[config.mk]
export PLATFORM = asap7
export DESIGN_NAME = axi_lite_cmd_master
export DESIGN_NICKNAME = d
export VERILOG_FILES = /design/src/rtl/axi_lite_cmd_master_pkg.sv /design/src/rtl/axi_lite_cmd_master.sv
export SDC_FILE = /design/constraint.sdc
export NUM_CORES = 1
export LEC_CHECK = 0
export ABC_AREA = 1
export BUFFER_PORTS_ARGS = -buffer_cell BUFx2_ASAP7_75t_R
export CAP_MARGIN = 20
export CORE_UTILIZATION = 45
export CORNER = BC
export CTS_CLUSTER_DIAMETER = 8
export DETAILED_ROUTE_END_ITERATION = 8
export GPL_TIMING_DRIVEN = 0
export PLACE_DENSITY = 0.74
export SYNTH_ARGS = -nofsm -noshare
export SYNTH_HDL_FRONTEND = slang
export SYNTH_SLANG_ARGS = --single-unit
[constraint.sdc]
# times in ps, capacitances in fF
create_clock -name SysClk_ClkIn -period 330 [get_ports SysClk_ClkIn]
set_input_delay 66 -clock SysClk_ClkIn [delete_from_list [all_inputs] [get_ports SysClk_ClkIn]]
set_output_delay 66 -clock SysClk_ClkIn [all_outputs]
set_load 1 [all_outputs]
[src/rtl/axi_lite_cmd_master_pkg.sv]
// Shared types and response codes for the AXI4-Lite command master.
package axi_lite_cmd_master_pkg;

    typedef enum logic [2:0] {
        Idle_St,
        Wr_St,
        WrResp_St,
        Rd_St,
        RdData_St
    } Axi_Master_State_Type;

    localparam logic [1:0] Axi_RespOkay_Con    = 2'b00;
    localparam logic [1:0] Axi_RespSlvErr_Con  = 2'b10;
    localparam logic [1:0] Axi_RespDecErr_Con  = 2'b11;
    // Shares its code with DECERR: a timeout looks like "no slave there" to the command source.
    localparam logic [1:0] Axi_RespTimeout_Con = 2'b11;

endpackage

[src/rtl/axi_lite_cmd_master.sv]
// AXI4-Lite initiator: one single-beat read or write per command, with a response pulse and an
// access timeout. Reset SysRstN_RstIn is asynchronous and active-high despite its name.
//
// state      | meaning
// Idle_St    | waiting for a command, CmdReady high
// Wr_St      | AW and W valids outstanding, each drops on its own handshake
// WrResp_St  | both write handshakes done, B ready high
// Rd_St      | AR valid outstanding
// RdData_St  | AR accepted, R ready high
module axi_lite_cmd_master
    import axi_lite_cmd_master_pkg::*;
#(
    parameter int unsigned TimeoutCycles_Gen = 1024
) (
    input  logic        SysClk_ClkIn,
    input  logic        SysRstN_RstIn,
    input  logic        CmdValid_ValIn,
    output logic        CmdReady_RdyOut,
    input  logic        CmdWrite_EnaIn,
    input  logic [31:0] CmdAddress_AdrIn,
    input  logic [31:0] CmdData_DatIn,
    output logic        RspValid_ValOut,
    output logic [31:0] RspData_DatOut,
    output logic [1:0]  RspResponse_DatOut,
    output logic        AxiWriteAddrValid_ValOut,
    input  logic        AxiWriteAddrReady_RdyIn,
    output logic [31:0] AxiWriteAddrAddress_AdrOut,
    output logic        AxiWriteDataValid_ValOut,
    input  logic        AxiWriteDataReady_RdyIn,
    output logic [31:0] AxiWriteDataData_DatOut,
    output logic [3:0]  AxiWriteDataStrobe_DatOut,
    input  logic        AxiWriteRespValid_ValIn,
    output logic        AxiWriteRespReady_RdyOut,
    input  logic [1:0]  AxiWriteRespResponse_DatIn,
    output logic        AxiReadAddrValid_ValOut,
    input  logic        AxiReadAddrReady_RdyIn,
    output logic [31:0] AxiReadAddrAddress_AdrOut,
    input  logic        AxiReadDataValid_ValIn,
    output logic        AxiReadDataReady_RdyOut,
    input  logic [1:0]  AxiReadDataResponse_DatIn,
    input  logic [31:0] AxiReadDataData_DatIn
);

    localparam int CntWidth_Con = (TimeoutCycles_Gen == 0) ? 1 : $clog2(TimeoutCycles_Gen + 1);
    // The counter is loaded with 1 on accept, so reaching this value at an edge puts the abort
    // pulse exactly TimeoutCycles_Gen cycles after the accept cycle.
    localparam logic [CntWidth_Con-1:0] TimeoutLast_Con =
        CntWidth_Con'((TimeoutCycles_Gen == 0) ? 0 : TimeoutCycles_Gen - 1);

    Axi_Master_State_Type state, stateNext;
    logic                    cmdReady, cmdReadyNext;
    logic                    awValid, awValidNext;
    logic                    wValid, wValidNext;
    logic                    bReady, bReadyNext;
    logic                    arValid, arValidNext;
    logic                    rReady, rReadyNext;
    logic                    rspValid, rspValidNext;
    logic [31:0]             rspData, rspDataNext;
    logic [1:0]              rspResp, rspRespNext;
    logic [31:0]             cmdAddress, cmdAddressNext;
    logic [31:0]             cmdData, cmdDataNext;
    logic [CntWidth_Con-1:0] timeoutCnt, timeoutCntNext;
    logic                    timeoutHit;

    assign timeoutHit = (TimeoutCycles_Gen != 0) && (state != Idle_St) &&
                        (timeoutCnt >= TimeoutLast_Con);

    always_ff @(posedge SysClk_ClkIn or posedge SysRstN_RstIn) begin
        if (SysRstN_RstIn) begin
            state      <= Idle_St;
            cmdReady   <= 1'b0;
            awValid    <= 1'b0;
            wValid     <= 1'b0;
            bReady     <= 1'b0;
            arValid    <= 1'b0;
            rReady     <= 1'b0;
            rspValid   <= 1'b0;
            rspData    <= '0;
            rspResp    <= '0;
            cmdAddress <= '0;
            cmdData    <= '0;
            timeoutCnt <= '0;
        end else begin
            state      <= stateNext;
            cmdReady   <= cmdReadyNext;
            awValid    <= awValidNext;
            wValid     <= wValidNext;
            bReady     <= bReadyNext;
            arValid    <= arValidNext;
            rReady     <= rReadyNext;
            rspValid   <= rspValidNext;
            rspData    <= rspDataNext;
            rspResp    <= rspRespNext;
            cmdAddress <= cmdAddressNext;
            cmdData    <= cmdDataNext;
            timeoutCnt <= timeoutCntNext;
        end
    end

    always_comb begin
        stateNext      = state;
        cmdReadyNext   = cmdReady;
        awValidNext    = awValid;
        wValidNext     = wValid;
        bReadyNext     = bReady;
        arValidNext    = arValid;
        rReadyNext     = rReady;
        rspValidNext   = 1'b0;
        rspDataNext    = rspData;
        rspRespNext    = rspResp;
        cmdAddressNext = cmdAddress;
        cmdDataNext    = cmdData;
        timeoutCntNext = timeoutCnt;
        if (state != Idle_St) begin
            timeoutCntNext = timeoutCnt + CntWidth_Con'(1);
        end

        case (state)
            Idle_St: begin
                cmdReadyNext = 1'b1;
                if (CmdValid_ValIn && cmdReady) begin
                    cmdReadyNext   = 1'b0;
                    cmdAddressNext = CmdAddress_AdrIn;
                    cmdDataNext    = CmdData_DatIn;
                    timeoutCntNext = CntWidth_Con'(1);
                    if (CmdWrite_EnaIn) begin
                        awValidNext = 1'b1;
                        wValidNext  = 1'b1;
                        stateNext   = Wr_St;
                    end else begin
                        arValidNext = 1'b1;
                        stateNext   = Rd_St;
                    end
                end
            end
            Wr_St: begin
                if (awValid && AxiWriteAddrReady_RdyIn) awValidNext = 1'b0;
                if (wValid && AxiWriteDataReady_RdyIn)  wValidNext  = 1'b0;
                if (!awValidNext && !wValidNext) begin
                    bReadyNext = 1'b1;
                    stateNext  = WrResp_St;
                end
            end
            WrResp_St: begin
                if (bReady && AxiWriteRespValid_ValIn) begin
                    bReadyNext   = 1'b0;
                    rspValidNext = 1'b1;
                    rspRespNext  = AxiWriteRespResponse_DatIn;
                    rspDataNext  = '0;
                    stateNext    = Idle_St;
                end
            end
            Rd_St: begin
                if (arValid && AxiReadAddrReady_RdyIn) begin
                    arValidNext = 1'b0;
                    rReadyNext  = 1'b1;
                    stateNext   = RdData_St;
                end
            end
            RdData_St: begin
                if (rReady && AxiReadDataValid_ValIn) begin
                    rReadyNext   = 1'b0;
                    rspValidNext = 1'b1;
                    rspRespNext  = AxiReadDataResponse_DatIn;
                    rspDataNext  = AxiReadDataData_DatIn;
                    stateNext    = Idle_St;
                end
            end
            default: stateNext = Idle_St;
        endcase

        // A response beat landing on the abort edge still completes normally.
        if (timeoutHit && !rspValidNext) begin
            awValidNext  = 1'b0;
            wValidNext   = 1'b0;
            bReadyNext   = 1'b0;
            arValidNext  = 1'b0;
            rReadyNext   = 1'b0;
            rspValidNext = 1'b1;
            rspRespNext  = Axi_RespTimeout_Con;
            rspDataNext  = '0;
            stateNext    = Idle_St;
        end
    end

    assign CmdReady_RdyOut            = cmdReady;
    assign RspValid_ValOut            = rspValid;
    assign RspData_DatOut             = rspData;
    assign RspResponse_DatOut         = rspResp;
    assign AxiWriteAddrValid_ValOut   = awValid;
    assign AxiWriteAddrAddress_AdrOut = cmdAddress;
    assign AxiWriteDataValid_ValOut   = wValid;
    assign AxiWriteDataData_DatOut    = cmdData;
    assign AxiWriteDataStrobe_DatOut  = (state == Wr_St) ? 4'hF : 4'h0;
    assign AxiWriteRespReady_RdyOut   = bReady;
    assign AxiReadAddrValid_ValOut    = arValid;
    assign AxiReadAddrAddress_AdrOut  = cmdAddress;
    assign AxiReadDataReady_RdyOut    = rReady;

endmodule

[asap7_excerpts/config.mk]
# From asap7/config.mk (excerpt)
# A value set with ?= is a default, which the design's own settings replace.
export DONT_USE_CELLS          = *x1p*_ASAP7* *xp*_ASAP7*
export DONT_USE_CELLS          += SDF* ICG*
export MIN_ROUTING_LAYER       ?= M2
export MIN_CLK_ROUTING_LAYER   ?= M4
export MAX_ROUTING_LAYER       ?= M7
[asap7_excerpts/tech.lef]
# From asap7/lef/asap7_tech_1x_201209.lef (excerpt)
LAYER M1
  TYPE ROUTING ;
  DIRECTION VERTICAL ;
  PITCH 0.036 ;
  WIDTH 0.018 ;
END M1
LAYER M2
  TYPE ROUTING ;
  DIRECTION HORIZONTAL ;
  WIDTH 0.018 ;
  PITCH 0.045 0.036 ;
END M2
LAYER M3
  TYPE ROUTING ;
  DIRECTION VERTICAL ;
  PITCH 0.036 ;
  WIDTH 0.018 ;
END M3
LAYER M4
  TYPE ROUTING ;
  DIRECTION HORIZONTAL ;
  PITCH 0.048 ;
  WIDTH 0.024 ;
END M4
LAYER M5
  TYPE ROUTING ;
  DIRECTION VERTICAL ;
  PITCH 0.048 ;
  WIDTH 0.024 ;
END M5
LAYER M6
  TYPE ROUTING ;
  DIRECTION HORIZONTAL ;
  PITCH 0.064 ;
  WIDTH 0.032 ;
END M6
LAYER M7
  TYPE ROUTING ;
  DIRECTION VERTICAL ;
  PITCH 0.064 ;
  WIDTH 0.032 ;
  TYPE ROUTING ;
  DIRECTION VERTICAL ;
END M7
# From asap7/lef/asap7sc7p5t_28_R_1x_220121a.lef (excerpt)
SITE asap7sc7p5t
  CLASS CORE ;
  SIZE 0.054 BY 0.270 ;
END asap7sc7p5t
[asap7_excerpts/setRC.tcl]
# From asap7/setRC.tcl (excerpt)
# kohm/um and fF/um, for estimates until the routed wires are extracted.
set_layer_rc -layer M2 -resistance 4.62311E-02 -capacitance 1.84542E-01
set_layer_rc -layer M3 -resistance 3.63251E-02 -capacitance 1.53955E-01
set_layer_rc -layer M4 -resistance 2.03083E-02 -capacitance 1.89434E-01
set_layer_rc -layer M5 -resistance 1.93005E-02 -capacitance 1.71593E-01
set_layer_rc -layer M6 -resistance 1.18619E-02 -capacitance 1.76146E-01
set_layer_rc -layer M7 -resistance 1.25311E-02 -capacitance 1.47030E-01
set_wire_rc -signal -resistance 3.23151E-02 -capacitance 1.73323E-01
set_wire_rc -clock -resistance 5.13971E-02 -capacitance 1.44549E-01
[asap7_excerpts/cells.lib]
/* Excerpt of the cell library that the flow read, with its values unchanged. It holds, for a
   selection of cell families, the type with the most total area after synthesis of run 1. Some
   cells of the worst setup path after synthesis of run 1 are included. Delay tables are given for
   some arcs of that path, cut to the rows and columns near its slews and loads. All files have the
   units and conditions of the first. Other cells, attributes and tables are omitted. */
/* asap7/lib/NLDM/asap7sc7p5t_AO_RVT_FF_nldm_211120.lib.gz */
library (asap7sc7p5t_AO_RVT_FF_nldm_211120) {
  delay_model : table_lookup;
  capacitive_load_unit (1,ff);
  leakage_power_unit : "1pW";
  time_unit : "1ps";
  voltage_unit : "1V";
  input_threshold_pct_fall : 50;
  input_threshold_pct_rise : 50;
  nom_temperature : 0;
  nom_voltage : 0.77;
  output_threshold_pct_fall : 50;
  output_threshold_pct_rise : 50;
  slew_lower_threshold_pct_fall : 10;
  slew_lower_threshold_pct_rise : 10;
  slew_upper_threshold_pct_fall : 90;
  slew_upper_threshold_pct_rise : 90;
  operating_conditions (PVT_0P77V_0C) {
    process : 1;
    temperature : 0;
    voltage : 0.77;
  }
  lu_table_template (delay_template_7x7_x1) {
    variable_1 : input_net_transition;
    variable_2 : total_output_net_capacitance;
  }
  cell (AO21x1_ASAP7_75t_R) {
    area : 0.08748;
    leakage_power () {
      value : 82.0151;
    }
    pin (Y) {
      direction : output;
      function : "(A1 * A2) + (B)";
      max_capacitance : 46.08;
    }
    pin (A1) {
      direction : input;
      capacitance : 0.620008;
      rise_capacitance : 0.620008;
      fall_capacitance : 0.611597;
    }
    pin (A2) {
      direction : input;
      capacitance : 0.634173;
      rise_capacitance : 0.634173;
      fall_capacitance : 0.634001;
    }
    pin (B) {
      direction : input;
      capacitance : 0.634463;
      rise_capacitance : 0.626818;
      fall_capacitance : 0.634463;
    }
  }
  cell (AOI21x1_ASAP7_75t_R) {
    area : 0.11664;
    pin (Y) {
      direction : output;
      function : "(!A1 * !B) + (!A2 * !B)";
      max_capacitance : 23.04;
      timing () {
        related_pin : "A2";
        timing_sense : negative_unate;
        timing_type : combinational;
        cell_rise (delay_template_7x7_x1) {
          index_1 ("20, 40, 80");
          index_2 ("1.44, 2.88, 5.76");
          values ( \
            "12.7651, 16.7629, 24.143", \
            "15.8286, 20.4805, 28.7235", \
            "20.3459, 26.1667, 36.0269" \
          );
        }
      }
    }
    pin (A1) {
      direction : input;
      capacitance : 1.23979;
      rise_capacitance : 1.22328;
      fall_capacitance : 1.23979;
    }
    pin (A2) {
      direction : input;
      capacitance : 1.08977;
      rise_capacitance : 1.08884;
      fall_capacitance : 1.08977;
    }
    pin (B) {
      direction : input;
      capacitance : 1.24162;
      rise_capacitance : 1.24162;
      fall_capacitance : 1.23913;
    }
  }
}
/* asap7/lib/NLDM/asap7sc7p5t_INVBUF_RVT_FF_nldm_220122.lib.gz */
library (asap7sc7p5t_INVBUF_RVT_FF_nldm_211120) {
  lu_table_template (delay_template_7x7_x1) {
    variable_1 : input_net_transition;
    variable_2 : total_output_net_capacitance;
  }
  cell (BUFx2_ASAP7_75t_R) {
    area : 0.0729;
    pin (Y) {
      direction : output;
      function : "A";
      max_capacitance : 92.16;
      timing () {
        related_pin : "A";
        timing_sense : positive_unate;
        timing_type : combinational;
        cell_rise (delay_template_7x7_x1) {
          index_1 ("10, 20, 40, 80");
          index_2 ("2.88, 5.76, 11.52");
          values ( \
            "16.6819, 20.7855, 28.5441", \
            "19.4002, 23.4934, 31.2509", \
            "23.184, 27.2907, 35.1222", \
            "28.1015, 32.3042, 40.0777" \
          );
        }
      }
    }
    pin (A) {
      direction : input;
      capacitance : 0.577042;
      rise_capacitance : 0.577042;
      fall_capacitance : 0.576706;
    }
  }
  cell (INVx1_ASAP7_75t_R) {
    area : 0.04374;
    leakage_power () {
      value : 32.6162;
    }
    pin (Y) {
      direction : output;
      function : "!A";
      max_capacitance : 46.08;
      timing () {
        related_pin : "A";
        timing_sense : negative_unate;
        timing_type : combinational;
        cell_fall (delay_template_7x7_x1) {
          index_1 ("5, 10, 20, 40");
          index_2 ("0.72, 1.44, 2.88");
          values ( \
            "4.69356, 6.37879, 9.72935", \
            "5.91043, 7.93671, 11.3697", \
            "7.4414, 10.1602, 14.3589", \
            "9.35102, 13.0167, 18.6943" \
          );
        }
      }
    }
    pin (A) {
      direction : input;
      capacitance : 0.683716;
      rise_capacitance : 0.683678;
      fall_capacitance : 0.683716;
    }
  }
}
/* asap7/lib/NLDM/asap7sc7p5t_SIMPLE_RVT_FF_nldm_211120.lib.gz */
library (asap7sc7p5t_SIMPLE_RVT_FF_nldm_250407) {
  lu_table_template (delay_template_7x7) {
    variable_1 : input_net_transition;
    variable_2 : total_output_net_capacitance;
  }
  cell (AND3x1_ASAP7_75t_R) {
    area : 0.08748;
    cell_leakage_power : 64.4823;
    leakage_power () {
      value : 64.4823;
    }
    pin (Y) {
      direction : output;
      function : "(A * B * C)";
      max_capacitance : 46.08;
      timing () {
        related_pin : "A";
        timing_sense : positive_unate;
        timing_type : combinational;
        cell_rise (delay_template_7x7) {
          index_1 ("20, 40");
          index_2 ("0.72, 1.44, 2.88");
          values ( \
            "19.8466, 22.4517, 26.9087", \
            "23.2598, 25.891, 30.4629" \
          );
        }
      }
    }
    pin (A) {
      direction : input;
      capacitance : 0.653322;
      rise_capacitance : 0.652422;
      fall_capacitance : 0.653322;
    }
    pin (B) {
      direction : input;
      capacitance : 0.612447;
      rise_capacitance : 0.612447;
      fall_capacitance : 0.601276;
    }
    pin (C) {
      direction : input;
      capacitance : 0.645417;
      rise_capacitance : 0.645417;
      fall_capacitance : 0.633478;
    }
  }
  cell (NOR2x1_ASAP7_75t_R) {
    area : 0.08748;
    pin (Y) {
      direction : output;
      function : "(!A * !B)";
      max_capacitance : 46.08;
      timing () {
        related_pin : "A";
        timing_sense : negative_unate;
        timing_type : combinational;
        cell_rise (delay_template_7x7) {
          index_1 ("10, 20");
          index_2 ("1.44, 2.88, 5.76, 11.52");
          values ( \
            "10.0696, 13.8263, 21.2394, 35.9857", \
            "12.0373, 16.2116, 23.694, 38.4751" \
          );
        }
      }
      timing () {
        related_pin : "B";
        timing_sense : negative_unate;
        timing_type : combinational;
        cell_rise (delay_template_7x7) {
          index_1 ("5, 10");
          index_2 ("0.72, 1.44, 2.88");
          values ( \
            "5.97304, 7.93538, 11.7201", \
            "7.35075, 9.4301, 13.2457" \
          );
        }
      }
    }
    pin (A) {
      direction : input;
      capacitance : 1.08944;
      rise_capacitance : 1.05275;
      fall_capacitance : 1.08944;
    }
    pin (B) {
      direction : input;
      capacitance : 1.10419;
      rise_capacitance : 1.10419;
      fall_capacitance : 1.10223;
    }
  }
  cell (NOR3x2_ASAP7_75t_R) {
    area : 0.2916;
    pin (Y) {
      direction : output;
      function : "(!A * !B * !C)";
      max_capacitance : 92.16;
      timing () {
        related_pin : "B";
        timing_sense : negative_unate;
        timing_type : combinational;
        cell_fall (delay_template_7x7) {
          index_1 ("10, 20, 40");
          index_2 ("1.44, 2.88, 5.76");
          values ( \
            "9.97572, 11.8499, 15.4233", \
            "12.5622, 14.7487, 18.503", \
            "16.1095, 18.8901, 23.7574" \
          );
        }
      }
    }
    pin (A) {
      direction : input;
      capacitance : 2.90047;
      rise_capacitance : 2.90047;
      fall_capacitance : 2.88995;
    }
    pin (B) {
      direction : input;
      capacitance : 2.83544;
      rise_capacitance : 2.73629;
      fall_capacitance : 2.83544;
    }
    pin (C) {
      direction : input;
      capacitance : 2.63188;
      rise_capacitance : 2.52492;
      fall_capacitance : 2.63188;
    }
  }
}
/* asap7/lib/NLDM/asap7sc7p5t_SEQ_RVT_FF_nldm_220123.lib */
library (asap7sc7p5t_SEQ_RVT_FF_nldm_220123) {
  cell (DFFASRHQNx1_ASAP7_75t_R) {
    area : 0.37908;
    leakage_power () {
      value : 190.671;
    }
    pin (QN) {
      direction : output;
      function : "IQN";
      max_capacitance : 46.08;
    }
    pin (CLK) {
      direction : input;
      capacitance : 0.503152;
      rise_capacitance : 0.503152;
      fall_capacitance : 0.502958;
    }
    pin (D) {
      direction : input;
      capacitance : 0.623429;
      rise_capacitance : 0.623429;
      fall_capacitance : 0.620511;
    }
    pin (RESETN) {
      direction : input;
      capacitance : 0.802909;
      rise_capacitance : 0.802909;
      fall_capacitance : 0.800303;
    }
    pin (SETN) {
      direction : input;
      capacitance : 1.16446;
      rise_capacitance : 1.16211;
      fall_capacitance : 1.16446;
    }
    ff (IQN,IQNN) {
      clear : "!SETN";
      clocked_on : "CLK";
      next_state : "!D";
      preset : "!RESETN";
    }
  }
}
== Yosys cells after proc, flatten, opt, wreduce, memory -nomap -nowiden ==
Index checks and enable logic that the tools add are counted.
W data, S select, Z words.

* Register bits after elaboration: 119

* Add/sub/neg operators: 1
* $lt $le $gt $ge: 1
* Eq/ne operators: 11
* Multiplexer cells: 48
* Reductions and logical operators: 26

{| class="wikitable"
|+ Operator list
! cell !! number
|-
| $mux W32 || 3
|-
| $pmux W32 S2 || 1
|-
| $mux W11 || 3
|-
| $mux W1 || 22
|-
| $ne A3 B3 Y1 const B || 7
|-
| $mux W3 || 6
|-
| $reduce_bool A3 Y1 || 6
|-
| $pmux W3 S5 || 1
|-
| $pmux W1 S2 || 6
|-
| $reduce_and A3 Y1 || 4
|-
| $add A11 B1 Y11 const B || 1
|-
| $ge A11 B10 Y1 const B || 1
|-
| $logic_and A1 B1 Y1 || 9
|-
| $mux W2 || 4
|-
| $eq A3 B2 Y1 const B || 2
|-
| $reduce_and A5 Y1 || 1
|-
| $mux W4 || 1
|-
| $pmux W2 S2 || 1
|-
| $reduce_and A4 Y1 || 1
|-
| $eq A3 B1 Y1 const B || 1
|-
| $eq A3 B3 Y1 const B || 1
|-
| $logic_not A1 Y1 || 3
|-
| $logic_not A3 Y1 || 1
|-
| $reduce_and A2 Y1 || 1
|}

== Longest topological paths before layout ==
Gate-level depths: netlist of run 1.

* Depth in word-level cells: 8
* Gate-level depth with buffers: 10
* Gate-level depth less buffers: 10

== Worst setup path before layout of run 1 ==
No wires, ideal clock.

* Path type: input to register
* Start: in AxiWriteRespValid_ValIn
* End: reg rspData[10], in the netlist RspData_DatOut[10]
* Arrival time: 205.7 ps
* Setup slack: 109.7 ps
* Stages: 9
* Cells stage by stage: INVx1 -> NOR2x1 -> INVx1 -> NOR2x1 -> NOR3x2 -> AOI21x1 -> BUFx2 -> AND3x1 -> AO21x2

* Cells in the longest elaborated chain, start to end: 7
* Elaborated cells between the ends (all ways): 10

{| class="wikitable"
|+ RTL lines
! element !! line !! RTL
|-
| from (decl) || axi_lite_cmd_master.sv:32 || <nowiki>input logic AxiWriteRespValid_ValIn,</nowiki>
|-
| $logic_and A1 B1 Y1 * || axi_lite_cmd_master.sv:145 || <nowiki>if (bReady && AxiWriteRespValid_ValIn) begin</nowiki>
|-
| $mux W1 || axi_lite_cmd_master.sv:145 ||
|-
| $pmux W1 S2 || axi_lite_cmd_master.sv:118 || <nowiki>case (state)</nowiki>
|-
| $logic_not A1 Y1 || axi_lite_cmd_master.sv:173 || <nowiki>if (timeoutHit && !rspValidNext) begin</nowiki>
|-
| $logic_and A1 B1 Y1 || axi_lite_cmd_master.sv:173 ||
|-
| $ne A3 B3 Y1 (no line) / $reduce_bool A3 Y1 (equally long branches) || - ||
|-
| $reduce_and A3 Y1 (no line) || - ||
|-
| to (signal assigned) || axi_lite_cmd_master.sv:92 || <nowiki>rspData <= rspDataNext;</nowiki>
|-
| to (decl) || axi_lite_cmd_master.sv:58 || <nowiki>logic [31:0] rspData, rspDataNext;</nowiki>
|}

Mark *: on every way between the ends. The rest lies on a longest branch, timed or not.
A chain may end at the register's enable or synchronous reset.

== Worst setup path in the final report of run 1 ==
* Start: reg state[0]
* End: out AxiWriteDataStrobe_DatOut[3]

* Cells in the longest elaborated chain, start to end: 2

{| class="wikitable"
|+ RTL lines
! element !! line !! RTL
|-
| from (decl) || axi_lite_cmd_master.sv:50 || <nowiki>Axi_Master_State_Type state, stateNext;</nowiki>
|-
| from (signal assigned) || axi_lite_cmd_master.sv:70 || <nowiki>state <= Idle_St;</nowiki>
|-
| from (signal assigned) || axi_lite_cmd_master.sv:84 || <nowiki>state <= stateNext;</nowiki>
|-
| $eq A3 B1 Y1 || axi_lite_cmd_master.sv:194 || <nowiki>assign AxiWriteDataStrobe_DatOut = (state == Wr_St) ? 4'hF : 4'h0;</nowiki>
|-
| $mux W4 || axi_lite_cmd_master.sv:194 ||
|-
| to (decl) || axi_lite_cmd_master.sv:31 || <nowiki>output logic [3:0] AxiWriteDataStrobe_DatOut,</nowiki>
|}

Every way passes these cells.

== Use of the excerpt's cells after synthesis of run 1 ==
{| class="wikitable"
|+ Cells by type
! cell !! number !! area of all instances (sq um)
|-
| DFFASRHQNx1 || 119 || 45.111
|-
| AND3x1 || 105 || 9.185
|-
| AO21x1 || 83 || 7.261
|-
| INVx1 || 126 || 5.511
|-
| BUFx2 || 61 || 4.447
|-
| NOR2x1 || 23 || 2.012
|-
| AOI21x1 || 10 || 1.166
|-
| NOR3x2 || 1 || 0.292
|-
| types not in the excerpt (21) || 104 || 11.460
|-
| all cells || 632 || 86.445
|}

== Cell delays on the worst setup path before layout of run 1 ==
No wires, ideal clock.

* Path type: input to register
* Arrival at the input port: 66.0 ps

{| class="wikitable"
|+ Arcs
! cell !! pins !! edge in and out !! input slew (ps) !! output load (fF) !! cell delay (ps)
|-
| INVx1 || A -> Y || rise -> fall || 0.0 || 1.10 || 4.2
|-
| NOR2x1 || B -> Y || fall -> rise || 6.0 || 2.10 || 10.0
|-
| INVx1 || A -> Y || rise -> fall || 17.2 || 2.34 || 12.0
|-
| NOR2x1 || A -> Y || fall -> rise || 15.3 || 3.79 || 17.4
|-
| NOR3x2 || B -> Y || rise -> fall || 26.5 || 4.35 || 18.2
|-
| AOI21x1 || A2 -> Y || fall -> rise || 20.5 || 3.92 || 19.5
|-
| BUFx2 || A -> Y || rise -> rise || 30.8 || 6.52 || 26.6
|-
| AND3x1 || A -> Y || rise -> rise || 22.7 || 0.63 || 20.0
|-
| AO21x2 || B -> Y || rise -> rise || 8.9 || 0.62 || 11.8
|}

* Arrival time: 205.7 ps
* Required time: 315.4 ps
* Setup slack: 109.7 ps

==> metrics.md, run 1 <==
| Metric | Value |
|---|---|
| H-tree lvl count | 4 |
| Critical setup path kind | reg -> out |
| Die Y | around 16 um |
| Total grt overflow | 0 |
| # DRC | 0 |
| Fillers | 1080 |
| Hold buffers post-CTS | 0 |
| Endpoints failing hold | 0 |
| Commonest non-fill, non-tap cell in the layout | BUFx2 |
| Inst Count DP | roughly 1100 |
| Synthesized instance count | between 600 and 700 |
| Slew HR | between 70% and 80% |
| Maxcap violations | 0 |
| Pin count of the biggest net entering global routing | 48 |
| Placed cell area | 113 um^2 |
| Flop2flop setup slack | between 100 and 150 ps |
| Vias | 6831 |
| Worst slack, placed | 81.7 ps |
| Setup crit start | state[0] |
| Compound-Gate Fraction of Synth Area | 15.8% |
| Clock Pin Slew Worst Setup and Hold Paths | between 10 and 15 ps |
| RSZ-0062 raised after global routing | false |
| Leak pwr | about 59 nW |
| Clock Sinks | ~120 |
| CP endpoint | AxiWriteDataStrobe_DatOut[3] |
| CP required | between 200 and 300 ps |
| Global-route wire length before repair | 3.05 mm |
| Die ar. | about 250 um^2 |
| Post-route insts no fill | between 1000 and 1500 |
| Commonest cells after routing, fill and taps aside | BUFx2, INVx1, DFFASRHQNx1, TIEHIx1, AND3x1 |
| Startpoint types | flop |
| M4 wire length | around 160 um |
| Gr usage total | a little under a tenth |
| Vias per Instance | about 6 |
| FFs w/ async S/R, synth | 100% |
| WL final | between 1.5 and 2 mm |
| Seq/Total Area, Yosys | between 50 and 60% |
| Post CTS Setup Buffer Count | 0 |
| Register area | between 40 and 50 um^2 |
| Area grow syn2layout | 37.6% |
| Final setup fails | 0 |
| Avg Synthesized Cell Area | about 0.14 um^2 |
| Main combinational cell family by area after synthesis | simple AND/OR/NAND/NOR gates |
| Slew @ Worst Pin | 88.4 ps |
| Number of buffers created by CTS | 17 |
| Worst Skew | 3.91 ps |
| Fin area | 119 um^2 |
| Synthesized-area fraction occupied by adder cells | 0% |
| Power Density | approximately 26000 nW/um^2 |
| Maximum vdd drop | 6.69 mV |
| Rows | about 50 |
| Share of the synthesized area in the top cell type | between 50% and 60% |
| Setup WS post-layout | between 50 and 60 ps |
| Number of global-route vias before repair | ~6500 |
| Xor and xnor area share after synthesis | 0% |
| Multi-input gate area | about 30 um^2 |
| Crit path DAT | about 210 ps |
| Antenna diodes | 0 |
| Sum Neg Setup Slack | 0 ps |
| Wirelength per Cell | about 1.7 um |
| Root Buffer | BUFx4 |
| Skew-Pair Late Insertion Delay | 61 ps |
| Core Area | approximately 190 um^2 |
| Synthesized area | roughly 86 um^2 |
| Bufs on Longest Clock Path | 2 |
| Crit path time final | 273 ps |
| M3 WL | a little under 900 um |
| Fin. max-slew vios | 0 |
| Synth Flop Type | DFFASRHQNx1 |
| Synth area leader | DFFASRHQNx1 |
| Drt pass-1 iters | 4 |
| R2R Path Start | state[1] |
| CP endpoint kind | output pin |
| WL M2 | 698 um |
| Ratio of final minimum period to clock period | between 80% and 90% |
| Nets | between 1000 and 1500 |
| Hold WC Path Type | in -> async |
| FF-to-FF path depth | 9 |
| Status | complete, no violations |
| RePlAce Congestion | ~0.55 |
| Dpl hpwl | 1.54 mm |
| PortBufs | 249 |
| Syn. warnings | 1 |
| CTS tree | built |
| Num ports | between 200 and 300 |
| DRT iter0 DRCs | 151 |
| Post_cts resized | 0 |
| Die Span X | about 16 um |
| Achievable Freq | between 3 and 4 GHz |
| Simple-gate area share of the yosys netlist | a little under a fifth |
| Fin util | 62.5% |
| Synthesized flop and latch total | 119 |
| Min Hold Slack | about 18 ps |
| Area contributors post-synth | DFFASRHQNx1, AND3x1, AO21x1 |
| Total power after layout | 3.12 mW |
| Initial cell density of the core | a little under half |
| ANT nets after route | 0 |
| Share of cells above drive strength 1 | roughly two fifths |
| Synth unique cells | 29 |
| Crit Path Max Fanout | 9 |
| FF-to-FF End | RspData_DatOut[31] |
-- cell type report --
cell class / count / area share (%)
sequential: 119 / 37.9
clock buffer: 25 / 4.13
timing repair buffer: 251 / 15.8
inverter: 132 / 4.99
buffer: 70 / 4.74
tap: 102 / 2.50
multi-input combinational: 310 / 25.0
tie: 119 / 4.38
clock inverter: 7 / 0.527
-- routing by layer --
metal  global-route usage [%]  vias to the layer above  share of wire, %
M4                       2.56                      202               8.1
M6                          0                        0                 0
M5                       5.96                        0                11
M1                          -                     2619                 -
M2                       20.9                     3566                36
M7                          0                        -                 0
M3                       17.6                      444                45
-- synthesized netlist by cell type, types with 2 or more instances --
cell / instances
INVx1: 126
BUFx3: 2
AO21x2: 31
NAND3x1: 5
BUFx6f: 7
AND2x2: 12
NOR2x1: 23
AOI21x1: 10
AO21x1: 83
NOR2x2: 5
NAND2x1: 11
AND3x1: 105
OA21x2: 5
INVx2: 5
BUFx2: 61
OAI21x1: 9
AOI22x1: 2
DFFASRHQNx1: 119
-- flip-flops by register name, indices dropped and copies added (netlist names) --
| signal | count |
|---|---|
| AxiWriteDataValid_ValOut | 1 |
| RspResponse_DatOut | 2 |
| AxiWriteAddrValid_ValOut | 1 |
| AxiReadDataReady_RdyOut | 1 |
| AxiWriteRespReady_RdyOut | 1 |
| CmdReady_RdyOut | 1 |
| timeoutCnt | 11 |
| state | 3 |
| AxiReadAddrValid_ValOut | 1 |
| AxiReadAddrAddress_AdrOut | 32 |
| RspValid_ValOut | 1 |
| AxiWriteDataData_DatOut | 32 |
| RspData_DatOut | 32 |
-- report_power, final --
group	internal (mW)	total, mW	switching (mW)
logic	0.749	1.52	0.768
registers	0.854	0.939	0.0846
clock network	0.428	0.665	0.238
total	2.03	3.12	1.09
-- worst max-delay path, cell delays in order, from the launching register on --
cell and delay (ps):
DFFASRHQNx1 42, BUFx6f 18, INVx1 13, AND3x1 20
BUFx2 22, BUFx2 17, BUFx2 13
-- worst min path at each step --
stage                     cells past startpoint                          end  slack [ps]           from
after CTS                                     2  AxiWriteDataData_DatOut[12]          21  SysRstN_RstIn
after detailed placement                      1                timeoutCnt[2]          40  timeoutCnt[2]
after floorplan                               1                timeoutCnt[2]          38  timeoutCnt[2]
after global placement                        1                timeoutCnt[2]          40  timeoutCnt[2]
after global routing                          2  AxiWriteDataData_DatOut[12]          19  SysRstN_RstIn
final                                         2  AxiWriteDataData_DatOut[12]          18  SysRstN_RstIn
-- cells by family (layout without fill, tap and decap cells) --
logic type | count (synthesis) | after routing
buffers and inverters | 202 | 485
and+or+nand+nor | 169 | 169
AOI/OAI and AO/OA | 141 | 141
DFF | 119 | 119
other | 1 | 119
Note: power is estimated with default switching activity, not from simulation.
==> run 2: changes to the inputs <==
- PLACE_DENSITY: 0.74 -> 0.77
- clock period: 330 -> 245 ps (I/O delays scaled with it)
==> metrics.md, run 2 (synthesis gave the netlist of run 1 again) <==
| Metric | Value |
|---|---|
| Worst path slowest cell | DFFASRHQNx1 |
| CP Cell Sequence | BUFx6f > BUFx3 > AND3x1 > BUFx6f > INVx5 > NAND3x2 > NOR2x2 > NOR2x2 > BUFx6f > AO21x2 |
| Fin. max-slew vios | 0 (unchanged) |
| Global-route wire length before repair | 3.09 mm (+1.2%) |
| Vias | 6899 (+1.0%) |
| Leak pwr | 58.4 nW (-0.65%) |
| Clock Pin Slew Worst Setup and Hold Paths | 12 ps (about the same) |
| Die Span X | 15.9 um (unchanged) |
| Initial cell density of the core | 45.4% (unchanged) |
| Maxcap violations | 0 (unchanged) |
| CP required | 291 ps (+27 ps) |
| Crit Path Max Fanout | 10 (+1) |
| Wirelength per Cell | 1.74 um (+1.3%) |
| # DRC | 0 (unchanged) |
| Antenna diodes | 0 (unchanged) |
| Endpoints failing hold | 0 (unchanged) |
| Startpoint types | flop |
| Nets | 1134 (+0.44%) |
| RePlAce Congestion | 0.550 (+0.16%) |
| Final setup fails | 0 (unchanged) |
| Pin count of the biggest net entering global routing | 54 (+13%) |
| Register area | 45.1 um^2 (unchanged) |
| CP max stage delay | 42 ps (about the same) |
| Commonest cells after routing, fill and taps aside | BUFx2, INVx1, DFFASRHQNx1, TIEHIx1, AND3x1 |
| Die ar. | 252 um^2 (unchanged) |
| Multi-input gate area | 29.7 um^2 (unchanged) |
| Hold WC Path Type | in -> reg |
| PortBufs | 249 (unchanged) |
| CTS tree | built |
| Achievable Freq | about 4.2 GHz |
| Clock Sinks | 119 (unchanged) |
| Core Area | 190 um^2 (unchanged) |
| Critical setup path kind | reg -> reg |
| Number of buffers created by CTS | 17 (unchanged) |
| Commonest non-fill, non-tap cell in the layout | BUFx2 |
| Power Density | 34600 nW/um^2 (+32%) |
| Dpl hpwl | 1.54 mm (about the same) |
| CP endpoint kind | flop |
| Skew-Pair Late Insertion Delay | 61 ps (about the same) |
| Sum Neg Setup Slack | 0 ps (unchanged) |
| Rows | 51 (unchanged) |
| Share of cells above drive strength 1 | 41.0% (+0.38 points) |
| Ratio of final minimum period to clock period | a little over nine tenths |
| Die Y | 15.9 um (unchanged) |
| Bufs on Longest Clock Path | 2 (unchanged) |
| Number of global-route vias before repair | 6387 (-1.8%) |
| Status | complete, no violations |
| DRT iter0 DRCs | 190 (+26%) |
| Post-route insts no fill | 1140 (+0.44%) |
| Root Buffer | BUFx4 |
| Vias per Instance | 6.05 (+0.55%) |
| Worst Skew | 3.66 ps (-0.252 ps) |
| Fillers | 1077 (-0.28%) |
| Gr usage total | 9.53% (+0.083 points) |
| RSZ-0062 raised after global routing | false |
| WL final | 1.99 mm (+1.7%) |
| Total grt overflow | 0 (unchanged) |
| Maximum vdd drop | 8.41 mV (+26%) |
| Num ports | 250 (unchanged) |
| Drt pass-1 iters | 4 (unchanged) |
| Crit path DAT | 283 ps (+75 ps) |
| Slew HR | 65.1% (-7.2 points) |
| Area grow syn2layout | 37.5% (about the same) |
| Inst Count DP | 1103 (unchanged) |
| Slew @ Worst Pin | 112 ps (+23.2 ps) |
| H-tree lvl count | 4 (unchanged) |
| ANT nets after route | 0 (unchanged) |
| Most used cell along the critical path | BUFx6f |
| Crit path time final | between 200 and 250 ps |
==> run 2: routing by layer <==
layer  share of wire, %  global-route usage [%]  wire length, um
M2                   35                    20.7              692
M3                   46                    18.0              911
M4                  9.0                    3.05              180
M5                   10                    5.52              204
M6                    0                       0                0
M7                    0                       0                0
==> run 2: power by group <==
part / switching (mW) / internal (mW) / total, mW
registers: 0.114 / 1.15 / 1.26
logic: 1.04 / 1.02 / 2.07
clock network: 0.346 / 0.442 / 0.788
==> run 2: area by class of cell <==
| cell class | count | share of cell area, % |
|---|---|---|
| sequential | 119 | 38.0 |
| multi-input combinational | 310 | 25.0 |
| timing repair buffer | 257 | 16.2 |
| inverter | 132 | 5.00 |
| buffer | 69 | 4.69 |
| tie | 119 | 4.38 |
| clock buffer | 19 | 3.04 |
| tap | 102 | 2.50 |
| clock inverter | 13 | 1.17 |
==> run 2: timing repair <==
action                     CTS  global route
setup endpoints to repair    4             3
setup buffers                1             4
hold buffers                 1             0
gates resized for setup      2             0
hold endpoints to repair    19             0
==> run 2: worst max-delay path, delay by kind of cell (launching register included) <==
kind	cells	cell delay, ps
AND/OR/NAND/NOR	4	79
buffers and inverters	5	76
flip-flops	1	42
AO/OA/AOI/OAI	1	17
==> run 2: worst paths after layout <==
path	start	end	slack (ps)	cells past startpoint
hold / removal	CmdData_DatIn[0]	AxiWriteDataData_DatOut[0]	9	3
max in group asynchronous	SysRstN_RstIn	AxiWriteDataData_DatOut[28]	142	5
setup / recovery	state[0]	RspData_DatOut[12]	8	10
hold reg to reg	timeoutCnt[2]	timeoutCnt[2]	40	1
setup reg to reg	state[0]	RspData_DatOut[12]	8	10
min in group asynchronous	SysRstN_RstIn	RspData_DatOut[31]	11	3
==> run 2: per-stage QoR <==
step | hold WS (ps) | power, mW | cell area (um^2) | utilization (%) | setup WS, ps
CTS | 7.52 | 4.13 | 119 | 62.3 | 3.26
finish | 8.91 | 4.12 | 119 | 62.4 | 8.04
global placement | 39.8 | 3.31 | 113 | 59.2 | 15.0
global route | 5.63 | 4.27 | 119 | 62.4 | 0.466
detailed placement | 40.5 | 3.34 | 113 | 59.6 | 13.1
floorplan | 38.5 | 2.68 | 91.6 | - | 40.8
==> run 3: changes to the inputs <==
- ABC_AREA: 1 -> unset
- PLACE_DENSITY: 0.77 -> 0.78
==> metrics.md, run 3 <==
| Metric | Value |
|---|---|
| Setup WS post-layout | 7.53 ps (-0.508 ps) |
| Final setup fails | 0 (unchanged) |
| Bufs on Longest Clock Path | 2 (unchanged) |
| Status | complete, no violations |
| Synth unique cells | 29 (unchanged) |
| Die ar. | 236 um^2 (-6.1%) |
| Antenna diodes | 0 (unchanged) |
| Sw Pwr | 1.32 mW (-12%) |
| Seq pwr share | 31.4% (+0.7 points) |
| Die Y | 15.4 um (-3.1%) |
| Share of cells above drive strength 1 | 55.9% (+15 points) |
| Synthesized flop and latch total | 119 (unchanged) |
| Fin. max-slew vios | 0 (unchanged) |
| Clk pwr share | 19.3% (+0.2 points) |
| Sum Neg Setup Slack | 0 ps (unchanged) |
| Commonest cells after routing, fill and taps aside | BUFx2, DFFASRHQNx1, TIEHIx1 |
| Hold WC Path Type | in -> reg |
| Crit path DAT | 188 ps (-94 ps) |
| Commonest non-fill, non-tap cell in the layout | BUFx2 |
| Synth top cells by count | INVx1, DFFASRHQNx1, OA21x2 |
| Most used cell along the critical path | BUFx2 |
| Crit Path Max Fanout | 9 (-1) |
| Seq/Total Area, Yosys | 56.1% (+3.9 points) |
| Slew @ Worst Pin | 94.3 ps (-17.3 ps) |
| Flop2flop setup slack | 10 ps (+2 ps) |
| Syn. warnings | 1 (unchanged) |
| Setup crit start | state[2] |
| CP Cell Sequence | BUFx3 > AND2x4 > AND2x2 > BUFx2 > BUFx2 |
| Synth Flop Type | DFFASRHQNx1 |
| Area contributors post-synth | DFFASRHQNx1, OA21x2, OR2x2 |
| Num ports | 250 (unchanged) |
| DRT iter0 DRCs | 154 (-19%) |
| Worst path depth | 5 (-5) |
| # DRC | 0 (unchanged) |
| Startpoint types | flop |
| Die Span X | 15.4 um (-3.1%) |
| Number of buffers created by CTS | 17 (unchanged) |
| Inst Count DP | 1026 (-7.0%) |
| Internal power | 2.86 mW (+9.5%) |
| RSZ-0062 raised after global routing | false |
| CP top delay family | buffers and inverters |
| Most common cell in the synthesized netlist | INVx1 |
| Maxcap violations | 0 (unchanged) |
| Synthesized instance count | 559 (-12%) |
| R2R Path Start | state[1] |
| Rows | 49 (-3.9%) |
| PortBufs | 249 (unchanged) |
| Gr usage total | 10.1% (+0.54 points) |
| Sw Ratio | 31.6% (-4.9 points) |
| Core Area | 176 um^2 (-7.3%) |
| Drt pass-1 iters | 4 (unchanged) |
| Slew HR | 70.5% (+5.4 points) |
| Root Buffer | BUFx4 |
| Ratio of final minimum period to clock period | 96.9% (+0.21 points) |
| Initial cell density of the core | 45.6% (+0.17 points) |
| Power Density | 35600 nW/um^2 (+2.8%) |
| Buf+Inv Stages, Crit Path | 3 (-2) |
| Vias | 6768 (-1.9%) |
| Achievable Freq | 4.21 GHz (-0.21%) |
| CP endpoint | AxiWriteDataStrobe_DatOut[1] |
| Fillers | 943 (-12%) |
| Crit path time final | 237 ps (+0.508 ps) |
| Dpl hpwl | 1.50 mm (-2.5%) |
| Vias per Instance | 5.99 (-0.94%) |
| Pin count of the biggest net entering global routing | 51 (-5.6%) |
| Clock Pin Slew Worst Setup and Hold Paths | 11 ps (about the same) |
| WL final | 2.01 mm (+0.90%) |
| Maximum vdd drop | 8.86 mV (+5.4%) |
| CTS tree | built |
| HP Start | CmdAddress_AdrIn[25] |
| FF-to-FF End | AxiWriteDataData_DatOut[25] |
| Synthesized area | 80.4 um^2 (-6.9%) |
| Critical setup path kind | reg -> out |
| Skew-Pair Late Insertion Delay | 63 ps (+3 ps) |
| CP endpoint kind | output pin |
| Nets | 1127 (-0.62%) |
| CP max stage delay | 38 ps (-4 ps) |
| Synth area leader | DFFASRHQNx1 |
| RePlAce Congestion | 0.566 (+2.9%) |
| CP required | 196 ps (-95 ps) |
| Wirelength per Cell | 1.78 um (+1.9%) |
| Post-route insts no fill | 1129 (-0.96%) |
| ANT nets after route | 0 (unchanged) |
| Worst slack, placed | 18.1 ps (+5.03 ps) |
| Total grt overflow | 0 (unchanged) |
| FFs w/ async S/R, synth | 100% (unchanged) |
| Worst path slowest cell | DFFASRHQNx1 |
| Leak pwr | 61.5 nW (+5.3%) |
| Power share of the combinational group | 49.4% (-0.8 points) |
| Share of the synthesized area in the top cell type | 56.1% (+3.9 points) |
| Clock Sinks | 119 (unchanged) |
| FF-to-FF path depth | 7 (-3) |
| Worst Skew | 6.49 ps (+2.83 ps) |
| H-tree lvl count | 4 (unchanged) |
| Global-route wire length before repair | 2.99 mm (-3.1%) |
| Avg Synthesized Cell Area | 0.144 um^2 (+5.2%) |
| Total power after layout | 4.18 mW (+1.6%) |
| Number of global-route vias before repair | 6264 (-1.9%) |
| Endpoints failing hold | 0 (unchanged) |
| Area grow syn2layout | 46.1% |
==> run 3: worst min path at each step <==
stage | end | slack (ps) | cells after the start
6_report | AxiReadAddrAddress_AdrOut[25] | 3 | 2
5_1_grt | AxiWriteDataData_DatOut[7] | 0.002 | 2
4_1_cts | AxiWriteDataData_DatOut[13] | 0.5 | 2
3_5_place_dp | AxiWriteDataData_DatOut[18] | 48 | 2
3_3_place_gp | timeoutCnt[9] | 48 | 2
2_1_floorplan | timeoutCnt[9] | 46 | 2
==> run 3: what timing repair did <==
action / 4_1_cts / 5_1_grt
hold endpoints to repair: 32 / 39
endpoints found under the setup margin: 0 / 3
hold buffers: 32 / 38
resized for setup: 0 / 3
setup buffers: 0 / 1
==> run 3: power by group through the flow <==
stage                     logic [mW]  registers [mW]  clock network [mW]
after floorplan                 1.38            1.32                   0
after global placement          2.00            1.33                   0
after detailed placement        2.02            1.33                   0
after CTS                       2.04            1.32               0.815
after global routing            2.16            1.32               0.841
final                           2.06            1.31               0.807
==> run 3: layer usage <==
metal / vias to the layer above / wire length [um] / global-route usage [%]
M1: 2558 / - / -
M2: 3518 / 667 / 21.5
M3: 508 / 953 / 19.4
M4: 184 / 213 / 3.65
M5: 0 / 172 / 5.30
M6: 0 / 0 / 0
M7: - / 0 / 0
==> run 3: logic make-up (layout without fill, tap and decap cells) <==
group	after synthesis	count (layout)	share of synthesized area, %
simple gates	124	124	13.8
compound gates	133	133	17.7
buf+inv	182	536	12.3
other cells	1	119	0.0544
flops	119	119	56.1
==> run 3: final cells by class <==
type	instances	area [um^2]	area share [%]
repair buffers	322	24.0	20.4
well taps	98	2.86	2.43
clock inverters	10	0.846	0.720
clock buffers	22	4.10	3.49
flip-flops and latches	119	45.1	38.4
tie cells	119	5.21	4.43
inverters	120	5.29	4.50
plain buffers	62	4.68	3.98
multi-input cells	257	25.4	21.6
==> run 3: metrics by stage <==
stage / instance area [um^2] / hold slack [ps] / utilization (%)
floorplan: 85.6 / 46.3 / -
global placement: 107 / 47.5 / 60.4
detailed placement: 107 / 48.2 / 60.8
CTS: 115 / 0.476 / 64.9
global route: 118 / 0.00173 / 66.6
finish: 118 / 2.73 / 66.6
